<file path="config.mk">
export PLATFORM = ihp-sg13g2
export DESIGN_NAME = alu_writeback
export DESIGN_NICKNAME = d
export VERILOG_FILES = /design/src/rtl/cpu_pkg.sv /design/src/rtl/mem_store_port.sv /design/src/rtl/alu_writeback.sv
export SDC_FILE = /design/constraint.sdc
export NUM_CORES = 1
export LEC_CHECK = 0
export BUFFER_PORTS_ARGS = -buffer_cell sg13g2_buf_4
export CAP_MARGIN = 15
export CORE_MARGIN = 25
export CORE_UTILIZATION = 50
export CTS_CLUSTER_DIAMETER = 80
export DETAILED_ROUTE_END_ITERATION = 6
export PLACE_DENSITY = 0.81
export SLEW_MARGIN = 25
export SYNTH_ARGS = -nofsm -noshare
export SYNTH_HDL_FRONTEND = slang
export SYNTH_HIERARCHICAL = 1
export SYNTH_SLANG_ARGS = --single-unit
</file>
<file path="constraint.sdc">
create_clock -name clk -period 1.17 [get_ports clk]
set_input_delay 0.234 -clock clk [delete_from_list [all_inputs] [get_ports clk]]
set_output_delay 0.234 -clock clk [all_outputs]
set_load 0.01 [all_outputs]
</file>
<file path="src/rtl/cpu_pkg.sv">
// Shared CPU datapath constants: destination codes, status flag bit positions, reset values.
package cpu_pkg;

    localparam logic [2:0] DST_A    = 3'b000;
    localparam logic [2:0] DST_F    = 3'b001;
    localparam logic [2:0] DST_M    = 3'b010;
    localparam logic [2:0] DST_SP   = 3'b011;
    localparam logic [2:0] DST_X    = 3'b100;
    localparam logic [2:0] DST_Y    = 3'b101;
    localparam logic [2:0] DST_NONE = 3'b110;

    localparam int FLAG_N = 7;
    localparam int FLAG_V = 6;
    localparam int FLAG_U = 5;
    localparam int FLAG_B = 4;
    localparam int FLAG_D = 3;
    localparam int FLAG_I = 2;
    localparam int FLAG_Z = 1;
    localparam int FLAG_C = 0;

    localparam logic [7:0] SP_RESET_DEF = 8'hFD;
    localparam logic [7:0] F_RESET_DEF  = 8'h24;

    typedef enum logic {
        ST_IDLE     = 1'b0,
        ST_MEM_WAIT = 1'b1
    } store_state_e;

    // Unused bit 5 of the status register reads as 1.
    function automatic logic [7:0] f_fix_u(input logic [7:0] f);
        logic [7:0] r;
        r         = f;
        r[FLAG_U] = 1'b1;
        return r;
    endfunction

endpackage

</file>
<file path="src/rtl/mem_store_port.sv">
// Memory store port: latches address/data on start and holds req until ack (min 2 cycles).
// Busy from the start edge until the ack edge; new starts must be gated by ~o_busy upstream.
module mem_store_port
    import cpu_pkg::*;
(
    input  logic        clk,
    input  logic        rst_n,
    input  logic        i_start,
    input  logic [15:0] i_addr,
    input  logic [7:0]  i_data,
    input  logic        i_ack,
    output logic        o_req,
    output logic [15:0] o_addr,
    output logic [7:0]  o_data,
    output logic        o_busy
);

    store_state_e r_state;
    store_state_e w_next;
    logic [15:0]  r_addr;
    logic [7:0]   r_data;

    always_ff @(posedge clk or negedge rst_n) begin
        if (!rst_n) begin
            r_state <= ST_IDLE;
            r_addr  <= '0;
            r_data  <= '0;
        end else begin
            r_state <= w_next;
            if (i_start && r_state == ST_IDLE) begin
                r_addr <= i_addr;
                r_data <= i_data;
            end
        end
    end

    always_comb begin
        w_next = r_state;
        case (r_state)
            ST_IDLE:     if (i_start) w_next = ST_MEM_WAIT;
            ST_MEM_WAIT: if (i_ack)   w_next = ST_IDLE;
            default:     w_next = ST_IDLE;
        endcase
    end

    // req is a pure decode of state so an async reset drops it at once.
    assign o_busy = (r_state == ST_MEM_WAIT);
    assign o_req  = o_busy;
    assign o_addr = r_addr;
    assign o_data = r_data;

endmodule

</file>
<file path="src/rtl/alu_writeback.sv">
// ALU write-back: owns A/X/Y/SP/F, 1-cycle write latency; stores to M stall wb_ready until mem ack.
module alu_writeback
    import cpu_pkg::*;
#(
    parameter logic [7:0] SP_RESET = SP_RESET_DEF,
    parameter logic [7:0] F_RESET  = F_RESET_DEF
) (
    input  logic        clk,
    input  logic        rst_n,
    input  logic        wb_valid,
    output logic        wb_ready,
    input  logic [2:0]  wb_select,
    input  logic [7:0]  wb_data,
    input  logic [15:0] wb_addr,
    input  logic [7:0]  flag_mask,
    input  logic [7:0]  alu_flags,
    input  logic        sp_inc,
    input  logic        sp_dec,
    output logic        mem_wr_req,
    output logic [15:0] mem_wr_addr,
    output logic [7:0]  mem_wr_data,
    input  logic        mem_wr_ack,
    output logic [7:0]  reg_a,
    output logic [7:0]  reg_f,
    output logic [7:0]  reg_sp,
    output logic [7:0]  reg_x,
    output logic [7:0]  reg_y
);

    logic [7:0] r_a, r_x, r_y, r_sp, r_f;
    logic       w_accept;
    logic       w_busy;
    logic [7:0] w_f_next;
    logic [7:0] w_sp_next;

    assign wb_ready = ~w_busy;
    assign w_accept = wb_valid & wb_ready;

    mem_store_port u_store (
        .clk     (clk),
        .rst_n   (rst_n),
        .i_start (w_accept && wb_select == DST_M),
        .i_addr  (wb_addr),
        .i_data  (wb_data),
        .i_ack   (mem_wr_ack),
        .o_req   (mem_wr_req),
        .o_addr  (mem_wr_addr),
        .o_data  (mem_wr_data),
        .o_busy  (w_busy)
    );

    // A direct F write overrides the mask; every other accepted op merges flags.
    always_comb begin
        w_f_next = r_f;
        if (w_accept) begin
            if (wb_select == DST_F) w_f_next = f_fix_u(wb_data);
            else                    w_f_next = f_fix_u((r_f & ~flag_mask) | (alu_flags & flag_mask));
        end
    end

    always_comb begin
        w_sp_next = r_sp;
        if (w_accept && wb_select == DST_SP) w_sp_next = wb_data;
        else if (sp_inc && !sp_dec)          w_sp_next = r_sp + 8'd1;
        else if (sp_dec && !sp_inc)          w_sp_next = r_sp - 8'd1;
    end

    always_ff @(posedge clk or negedge rst_n) begin
        if (!rst_n) begin
            r_a  <= '0;
            r_x  <= '0;
            r_y  <= '0;
            r_sp <= SP_RESET;
            r_f  <= f_fix_u(F_RESET);
        end else begin
            r_sp <= w_sp_next;
            r_f  <= w_f_next;
            if (w_accept) begin
                case (wb_select)
                    DST_A:   r_a <= wb_data;
                    DST_X:   r_x <= wb_data;
                    DST_Y:   r_y <= wb_data;
                    default: ;
                endcase
            end
        end
    end

    assign reg_a  = r_a;
    assign reg_x  = r_x;
    assign reg_y  = r_y;
    assign reg_sp = r_sp;
    assign reg_f  = r_f;

endmodule

</file>
==> metrics, run 1 <==
status finished, violations left; failing checks fanout limit; CTS tree done; non-filler instance count after layout 379; # diodes 0; Worst Path Arrival 1.29 ns; gpl congestion 0.546; Net Count, Synth 280; Reg2Reg Launch Point u_store/o_busy; highest clock rate 930 MHz; Layout Nets 430; cells after synthesis 231; mux cell area share after synthesis 0.175; setup bufs post-CTS 0; effective utilization at floorplan 0.525; Slew Limit Fails 0; antenna-violating nets left 0; Fin. Hold Viols 0; setup TNS 0 ns; pin count of the biggest net entering global routing 17; full die area 0.0232 mm2; critical path type reg2reg; Crit path required time 1.38 ns; clock-pin slew on the worst setup and hold paths 0.03 ns; core area 0.0100 mm2; FF-to-FF path depth 6; global-route wire length before repair 18400 um; crit path time final 1.08 ns; Synth Register Bits 64; via count 2151; DP Worst Slack -0.0144 ns; H-tree Lvls 4; Hold Crit Depth 3; tap cell count 0; Synth Area per Inst 22.7 um2; LEAKAGE 234 nW; worst min path class in2reg; placed instance area 0.00697 mm2; final setup skew 0.00304 ns; vias in the first global route 2361; final core utilization 0.737; Yosys Warn Count 4; worst skew pair latency 0.33 ns; Root Driver buf_4; Overall Global Routing Usage 0.0735; simple-gate share of the synthesized area 0.0944; Max Cap Violations 0; r2r setup slk 0.09 ns; CTS sink count 64; overall power consumption 7.19 mW; multi-input logic area 0.00183 mm2; Die Height 152 um; RSZ-0062 raised after global routing no; placed insts 362; hold worst-path end reg_sp[1]; layout cell share with drive strength beyond 1 0.409; post-cts resize count 0; drt initial violations 144; number of iterations in the first detailed-routing pass 4; PwrDens 976 mW/mm2; Clock Tree Buf Depth 2; Design Area, Final 0.00737 mm2; HP Start wb_data[1]; sequential cell area 0.00314 mm2; FILL cells 417; post-DR wirelength/cell 32.1 um; compound-gate portion of the synthesized area 0.0580; Boundary Pins 115; DRC violations left 0; post-synthesis xor/xnor area fraction 0.0221; Worst Setup End Kind flip-flop; row count 26; sequential cell area fraction in the yosys report 0.597; Slew headroom 0.909; final worst slack 0.0948 ns; synthesized cell area 0.00525 mm2; die width 152 um; cts bufs inserted 17; distinct cell type count after synthesis 28; Post-DP HPWL 9660 um; # setup viols final 0; final WL 12200 um; Worst-Margin Slew 0.229 ns; period utilization 0.919; top_reg_cell synth dfrbpq_1; Area Overhead vs Synth 40.4%; worst hold slack 0.0940 ns; largest family of logic cells by synthesized area multiplexers; I/O Buffers 111; # hold bufs at CTS 0; Critical Path Start Type flip-flop; max-fanout violation count 1; initial antenna violation count 0; crit path max fanout 8; grt ovf 0; reg-to-reg endpoint u_store/o_data[5]; worst vdd ir 9.09 mV; routed vias/inst 5.68
[kinds of logic (layout without fill, tap and decap cells)]
logic type / Yosys count / in the layout
buf+inv: 29 / 177
xor+xnor: 8 / 8
other cells: 1 / 1
compound gates: 32 / 32
mux: 50 / 50
simple gates: 47 / 47
flops: 64 / 64
[state kept, by name, summed over array words and instances, names as in the netlist]
signal	count
reg_f	7
reg_a	8
u_store/o_busy	1
reg_y	8
u_store/o_addr	16
reg_x	8
u_store/o_data	8
reg_sp	8
[layer usage]
metal   track usage  part of all wire  wire length, um
Metal2        0.177              0.51             6210
Metal3        0.123              0.48             5850
Metal4            0            0.0088              107
Metal5            0                 0                0
[where the power goes]
| part | switching, mW | internal (mW) |
|---|---|---|
| combinational | 0.647 | 0.994 |
| sequential | 0.242 | 3.70 |
| clock | 0.581 | 1.03 |
| total | 1.47 | 5.72 |
[area by class of cell]
type                            instances  area share
Sequential cell                        64       0.426
Inverter                               20      0.0158
Multi-Input combinational cell        137       0.249
Timing Repair Buffer                  140       0.256
Tie cell                                1    0.000985
Clock buffer                           17      0.0532
[worst max path at each step]
stage,cells past startpoint,slack (ns),start,end
after floorplan,7,0.14,u_store/o_busy,u_store/o_addr[0]
after global placement,6,0.0008,wb_select[1],u_store/o_addr[4]
after detailed placement,6,-0.01,wb_select[1],u_store/o_addr[10]
after CTS,6,0.09,u_store/o_busy,u_store/o_addr[0]
after global routing,6,0.005,u_store/o_busy,u_store/o_addr[0]
final,6,0.09,u_store/o_busy,u_store/o_data[5]
[cells in the mapped netlist (2+ instances only)]
master / count / area share
o21ai_1: 24 / 0.041
nand3b_1: 6 / 0.015
nor2b_2: 2 / 0.0048
buf_16: 2 / 0.017
nor4_2: 3 / 0.012
nand2_1: 8 / 0.011
and2_1: 2 / 0.0035
or2_1: 7 / 0.012
buf_1: 6 / 0.0083
mux2_1: 45 / 0.16
nand2b_1: 7 / 0.012
inv_1: 18 / 0.019
nor2_1: 4 / 0.0055
dfrbpq_1: 64 / 0.60
nor3_2: 2 / 0.0062
xnor2_1: 8 / 0.022
mux2_2: 5 / 0.019
a22oi_1: 8 / 0.017
[critical path, stage by stage (launching register included)]
cell	delay [ns]
dfrbpq_1	0.19
inv_4	0.03
nand2_2	0.05
nor4_1	0.10
nor2b_2	0.21
buf_4	0.18
mux2_1	0.18
[layout by cell type, fill, tap and decap left out, types with 2 or more instances in the layout]
master    count
buf_4       117
nor4_2        3
inv_1        18
or2_1         7
buf_8        17
nor2_1        4
mux2_2        5
and2_1        2
mux2_1       45
nor3_2        2
buf_2         6
a22oi_1       8
xnor2_1       8
buf_1        17
nand3b_1      6
nor2b_2       2
nand2b_1      7
o21ai_1      24
nand2_1       8
dfrbpq_1     64
No activity file was read; power rests on OpenSTA's default activity.
==> inputs of run 2 (changes only) <==
--- a/config.mk
+++ b/config.mk
@@ -12,6 +12,7 @@
 export CTS_CLUSTER_DIAMETER = 80
 export DETAILED_ROUTE_END_ITERATION = 6
 export PLACE_DENSITY = 0.81
+export SETUP_SLACK_MARGIN = 0.3
 export SLEW_MARGIN = 25
 export SYNTH_ARGS = -nofsm -noshare
 export SYNTH_HDL_FRONTEND = slang
==> run 2 against run 1 <==
  * Combinational power is 67% higher
  * Sequential power is 5.8% higher
  * Largest cell class is now non-clock buffers
  * Sequential share of layout area is 7.0 points lower
  * Final area is 24% higher
  * Non-clock buffer count is 96 higher
  * Wire length is 36% higher
  * Core utilization is 18 points higher
  * Via count is 30% higher
  * Global-route usage is 0.53 points higher
  * The flow still finishes with violations (fanout limit)
==> metrics, run 2 (same netlist as run 1, synthesis figures left out) <==
status finished, violations left; failing checks fanout limit; FILL cells 223; net load switching power 1.98 mW; antenna-violating nets left 0; core area 0.0100 mm2; pin count of the biggest net entering global routing 17; post-DR wirelength/cell 34.0 um; CTS sink count 64; row count 26; routed vias/inst 5.74; # diodes 0; Layout Nets 526; clock-pin slew on the worst setup and hold paths 0.03 ns; Critical Path Start Type flip-flop; worst skew pair latency 0.34 ns; Fin. Hold Viols 0; multi-input logic area 0.00187 mm2; initial antenna violation count 0; crit path time final 1.15 ns; worst hold slack 0.0869 ns; Cell Int Power 6.79 mW; placed insts 359; Area Overhead vs Synth 74.1%; Root Driver buf_4; PwrDens 959 mW/mm2; vias in the first global route 2567; grt ovf 0; DRC violations left 0; Max Cap Violations 0; placed instance area 0.00697 mm2; Post-DP HPWL 9580 um; commonest non-fill, non-tap cell in the layout buf_1; final core utilization 0.914; Design Area, Final 0.00914 mm2; Worst Setup End Kind flip-flop; effective utilization at floorplan 0.525; Net Sw Frac 0.226; Worst Path Arrival 1.36 ns; Die Height 152 um; most frequent cells in the layout 112 x buf_1, 92 x buf_8, 61 x dfrbpq_2; die width 152 um; Slew Limit Fails 0; Clock Tree Buf Depth 2; gpl congestion 0.555; via count 2805; LEAKAGE 185 nW; final WL 16600 um; Crit path required time 1.37 ns; non-filler instance count after layout 489; crit path max fanout 4; worst vdd ir 11.1 mV; drt initial violations 238; highest clock rate 869 MHz; global-route wire length before repair 19600 um; max-fanout violation count 1; tap cell count 0; final setup skew 0.00405 ns; Seq pwr share 0.476; # setup viols final 0; RSZ-0062 raised after global routing yes; clock share of power 0.211; CTS tree done; cts bufs inserted 17; worst min path class in2reg; Slew headroom 0.906; sequential cell area 0.00325 mm2; Gate power share 0.313; max FFs per register 16; number of iterations in the first detailed-routing pass 4; Overall Global Routing Usage 0.0788; critical path type reg2reg; period utilization 0.984; full die area 0.0232 mm2; Worst-Margin Slew 0.236 ns; I/O Buffers 111; H-tree Lvls 4; layout cell share with drive strength beyond 1 0.503; Boundary Pins 115
run 2: critical path, stage by stage (launching register included):
cell and delay (ns):
dfrbpq_2 0.21, buf_1 0.08, nand2b_1 0.10, nor4_2 0.21, a22oi_1 0.14, xnor2_1 0.15
o21ai_1 0.12
run 2: final timing paths:
path / from / to / slack [ns] / depth (start not counted)
worst max-delay path: reg_sp[1] / reg_sp[7] / 0.02 / 6
max in group asynchronous: rst_n / u_store/o_addr[14] / 0.66 / 3
min in group asynchronous: rst_n / u_store/o_addr[0] / 0.11 / 1
worst min-delay path: wb_addr[8] / u_store/o_addr[8] / 0.09 / 2
worst max register to register: reg_sp[1] / reg_sp[7] / 0.02 / 6
worst min register to register: reg_f[7] / reg_f[7] / 0.30 / 2
run 2: layout make-up:
| cell class | count | share of cell area |
|---|---|---|
| inverter | 20 | 0.0177 |
| sequential | 64 | 0.355 |
| multi-input combinational | 137 | 0.204 |
| clock buffer | 31 | 0.0540 |
| timing repair buffer | 236 | 0.368 |
| tie | 1 | 0.000794 |
run 2: through the flow:
step	worst slack [ns]	TNS, ns	total power [mW]
6_report	0.0186	0	8.77
5_1_grt	-0.0402	-0.0402	9.11
3_3_place_gp	0.00463	0	5.57
4_1_cts	0.162	0	7.90
3_5_place_dp	-0.0252	-0.171	5.62
2_1_floorplan	0.178	0	4.59
run 2: metal layers:
metal,up-vias,track usage,wire length (um)
Metal5,-,0,2
Metal4,2,0.00211,631
Metal3,83,0.123,6760
Metal2,1370,0.198,9210
Metal1,1350,-,-
run 2: what timing repair did:
item	in CTS	in global routing
endpoints found under the setup margin	104	126
gates cloned	0	0
hold buffers	0	0
hold endpoints to repair	0	0
pin swaps	6	12
resized for setup	76	95
setup buffers	40	59
run 2: power by group through the flow:
stage,clock network (mW),registers [mW],logic (mW)
finish,1.85,4.17,2.74
global route,1.98,4.21,2.92
CTS,1.82,4.03,2.05
detailed placement,0,3.97,1.65
global placement,0,3.95,1.62
floorplan,0,4.00,0.589
==> inputs of run 3 (changes only) <==
--- a/config.mk
+++ b/config.mk
@@ -8,10 +8,9 @@
 export BUFFER_PORTS_ARGS = -buffer_cell sg13g2_buf_4
 export CAP_MARGIN = 15
 export CORE_MARGIN = 25
-export CORE_UTILIZATION = 50
+export CORE_UTILIZATION = 30
 export CTS_CLUSTER_DIAMETER = 80
 export DETAILED_ROUTE_END_ITERATION = 6
-export PLACE_DENSITY = 0.81
 export SETUP_SLACK_MARGIN = 0.3
 export SLEW_MARGIN = 25
 export SYNTH_ARGS = -nofsm -noshare
==> run 3 against run 2 <==
  * The run still ends with fanout limit unresolved
  * Register-to-register slack better by 0.10 ns
  * Worst setup slack improved by 0.10 ns
  * Clock power about the same
  * Wire length down 14%
  * Global-route usage decreased by 2.3 points
  * Highest routed layer is now Metal4
  * Final cell count fell by 2.9%
  * Sequential power hardly changed
  * Final area about the same
  * Worst hold slack better by 0.0048 ns
  * First-iteration DRC count fell by 60%
  * Maximum frequency is 10% higher
==> metrics, run 3 (same netlist as run 1, synthesis figures left out) <==
Max Cap Violations 0; Worst Setup End Kind flip-flop; worst vdd ir 27.0 mV; max FFs per register 16; die width 182 um; failing checks fanout limit; effective utilization at floorplan 0.311; commonest non-fill, non-tap cell in the layout buf_1; layout cell share with drive strength beyond 1 0.514; Slew Limit Fails 0; FILL cells 906; post-DR wirelength/cell 30.0 um; max-fanout violation count 1; Clock Tree Buf Depth 2; Die Height 182 um; cts bufs inserted 17; critical path type reg2reg; final WL 14300 um; overall power consumption 8.68 mW; global-route wire length before repair 19900 um; core area 0.0169 mm2; Design Area, Final 0.00915 mm2; grt ovf 0; net load switching power 1.82 mW; full die area 0.0332 mm2; Post-DP HPWL 10000 um; RSZ-0062 raised after global routing yes; antenna-violating nets left 0; highest clock rate 955 MHz; Overall Global Routing Usage 0.0562; placed instance area 0.00707 mm2; worst skew pair latency 0.33 ns; period utilization 0.895; PwrDens 949 mW/mm2; clock share of power 0.210; I/O Buffers 111; Area Overhead vs Synth 74.2%; Slew headroom 0.919; LEAKAGE 589 nW; tap cell count 0; Boundary Pins 115; number of iterations in the first detailed-routing pass 4; initial antenna violation count 0; Gate power share 0.313; Worst-Margin Slew 0.202 ns; Seq pwr share 0.477; DRC violations left 0; status finished, violations left; routed vias/inst 5.08; clock-pin slew on the worst setup and hold paths 0.03 ns; pin count of the biggest net entering global routing 17; drt initial violations 95; Worst Path Arrival 1.24 ns; CTS tree done; crit path max fanout 3; Net Sw Frac 0.210; Critical Path Start Type flip-flop; row count 34; worst min path class in2reg; Root Driver buf_4; # diodes 0; most frequent cells in the layout 97 x buf_1, 95 x buf_8, 60 x dfrbpq_2; via count 2411; vias in the first global route 2607; CTS sink count 64; # setup viols final 0; gpl congestion 0.534; Crit path required time 1.37 ns; Layout Nets 512; setup TNS 0 ns; Fin. Hold Viols 0; H-tree Lvls 4; final setup skew 0.00349 ns; Cell Int Power 6.85 mW; crit path time final 1.05 ns; # hold bufs at CTS 0
run 3: changes by cell type in the layout (fill, tap and decap cells not counted), moves of 2 or more:
cell and delta:
buf_8 +3, inv_8 +3, buf_2 -5, buf_1 -15, inv_2 -2, buf_4 +2
run 3: final cells by class:
class	instances	area (um2)	share of cell area
clock buffer	31	494	0.0540
inverter	20	191	0.0208
multi-input combinational	137	1860	0.203
sequential	64	3240	0.355
tie	1	7.26	0.000793
timing repair buffer	222	3350	0.367
run 3: path summary, 6_finish.rpt:
kind                            start                end  slack, ns  depth (start not counted)
hold reg to reg              reg_f[4]           reg_f[4]       0.31                          2
min in group asynchronous       rst_n  u_store/o_addr[0]       0.13                          1
setup / recovery            reg_sp[3]          reg_sp[5]       0.12                          6
setup reg to reg            reg_sp[3]          reg_sp[5]       0.12                          6
hold / removal             wb_addr[3]  u_store/o_addr[3]       0.09                          2
max in group asynchronous       rst_n           reg_y[4]       0.66                          3
run 3: stage by stage:
step | hold WS [ns] | std cells | worst slack, ns | utilization
after floorplan | 0.288 | 231 | 0.178 | -
after global placement | 0.277 | 360 | 0.0277 | 0.419
after detailed placement | 0.282 | 360 | 0.0157 | 0.419
after CTS | 0.0708 | 434 | 0.155 | 0.491
after global routing | 0.0604 | 475 | 0.0738 | 0.541
final | 0.0917 | 475 | 0.123 | 0.541
run 3: critical path, cell delays in order (launching register included):
cell and delay, ns:
dfrbpq_2 0.20, or2_1 0.13, nor4_2 0.21, buf_1 0.12
nor2_1 0.04, xnor2_1 0.12, o21ai_1 0.10
run 3: metal layers:
layer / wire [um] / global-route usage / up-vias
Metal1: - / - / 1326
Metal2: 8090 / 0.138 / 1067
Metal3: 6110 / 0.0914 / 18
Metal4: 83 / 0 / 0
Metal5: 0 / 0 / -
run 3: power groups by stage:
| stage | combinational (mW) | sequential (mW) | clock (mW) |
|---|---|---|---|
| 2_1_floorplan | 0.589 | 4.00 | 0 |
| 3_3_place_gp | 1.65 | 3.95 | 0 |
| 3_5_place_dp | 1.67 | 3.96 | 0 |
| 4_1_cts | 2.18 | 4.01 | 1.86 |
| 5_1_grt | 2.92 | 4.19 | 1.97 |
| 6_report | 2.72 | 4.14 | 1.82 |
run 3: repair_timing:
item                       CTS  global route
setup buffers               43            41
setup endpoints to repair  108           126
cloned                       0             0
pin swaps                    7             6
gates resized for setup     78            86
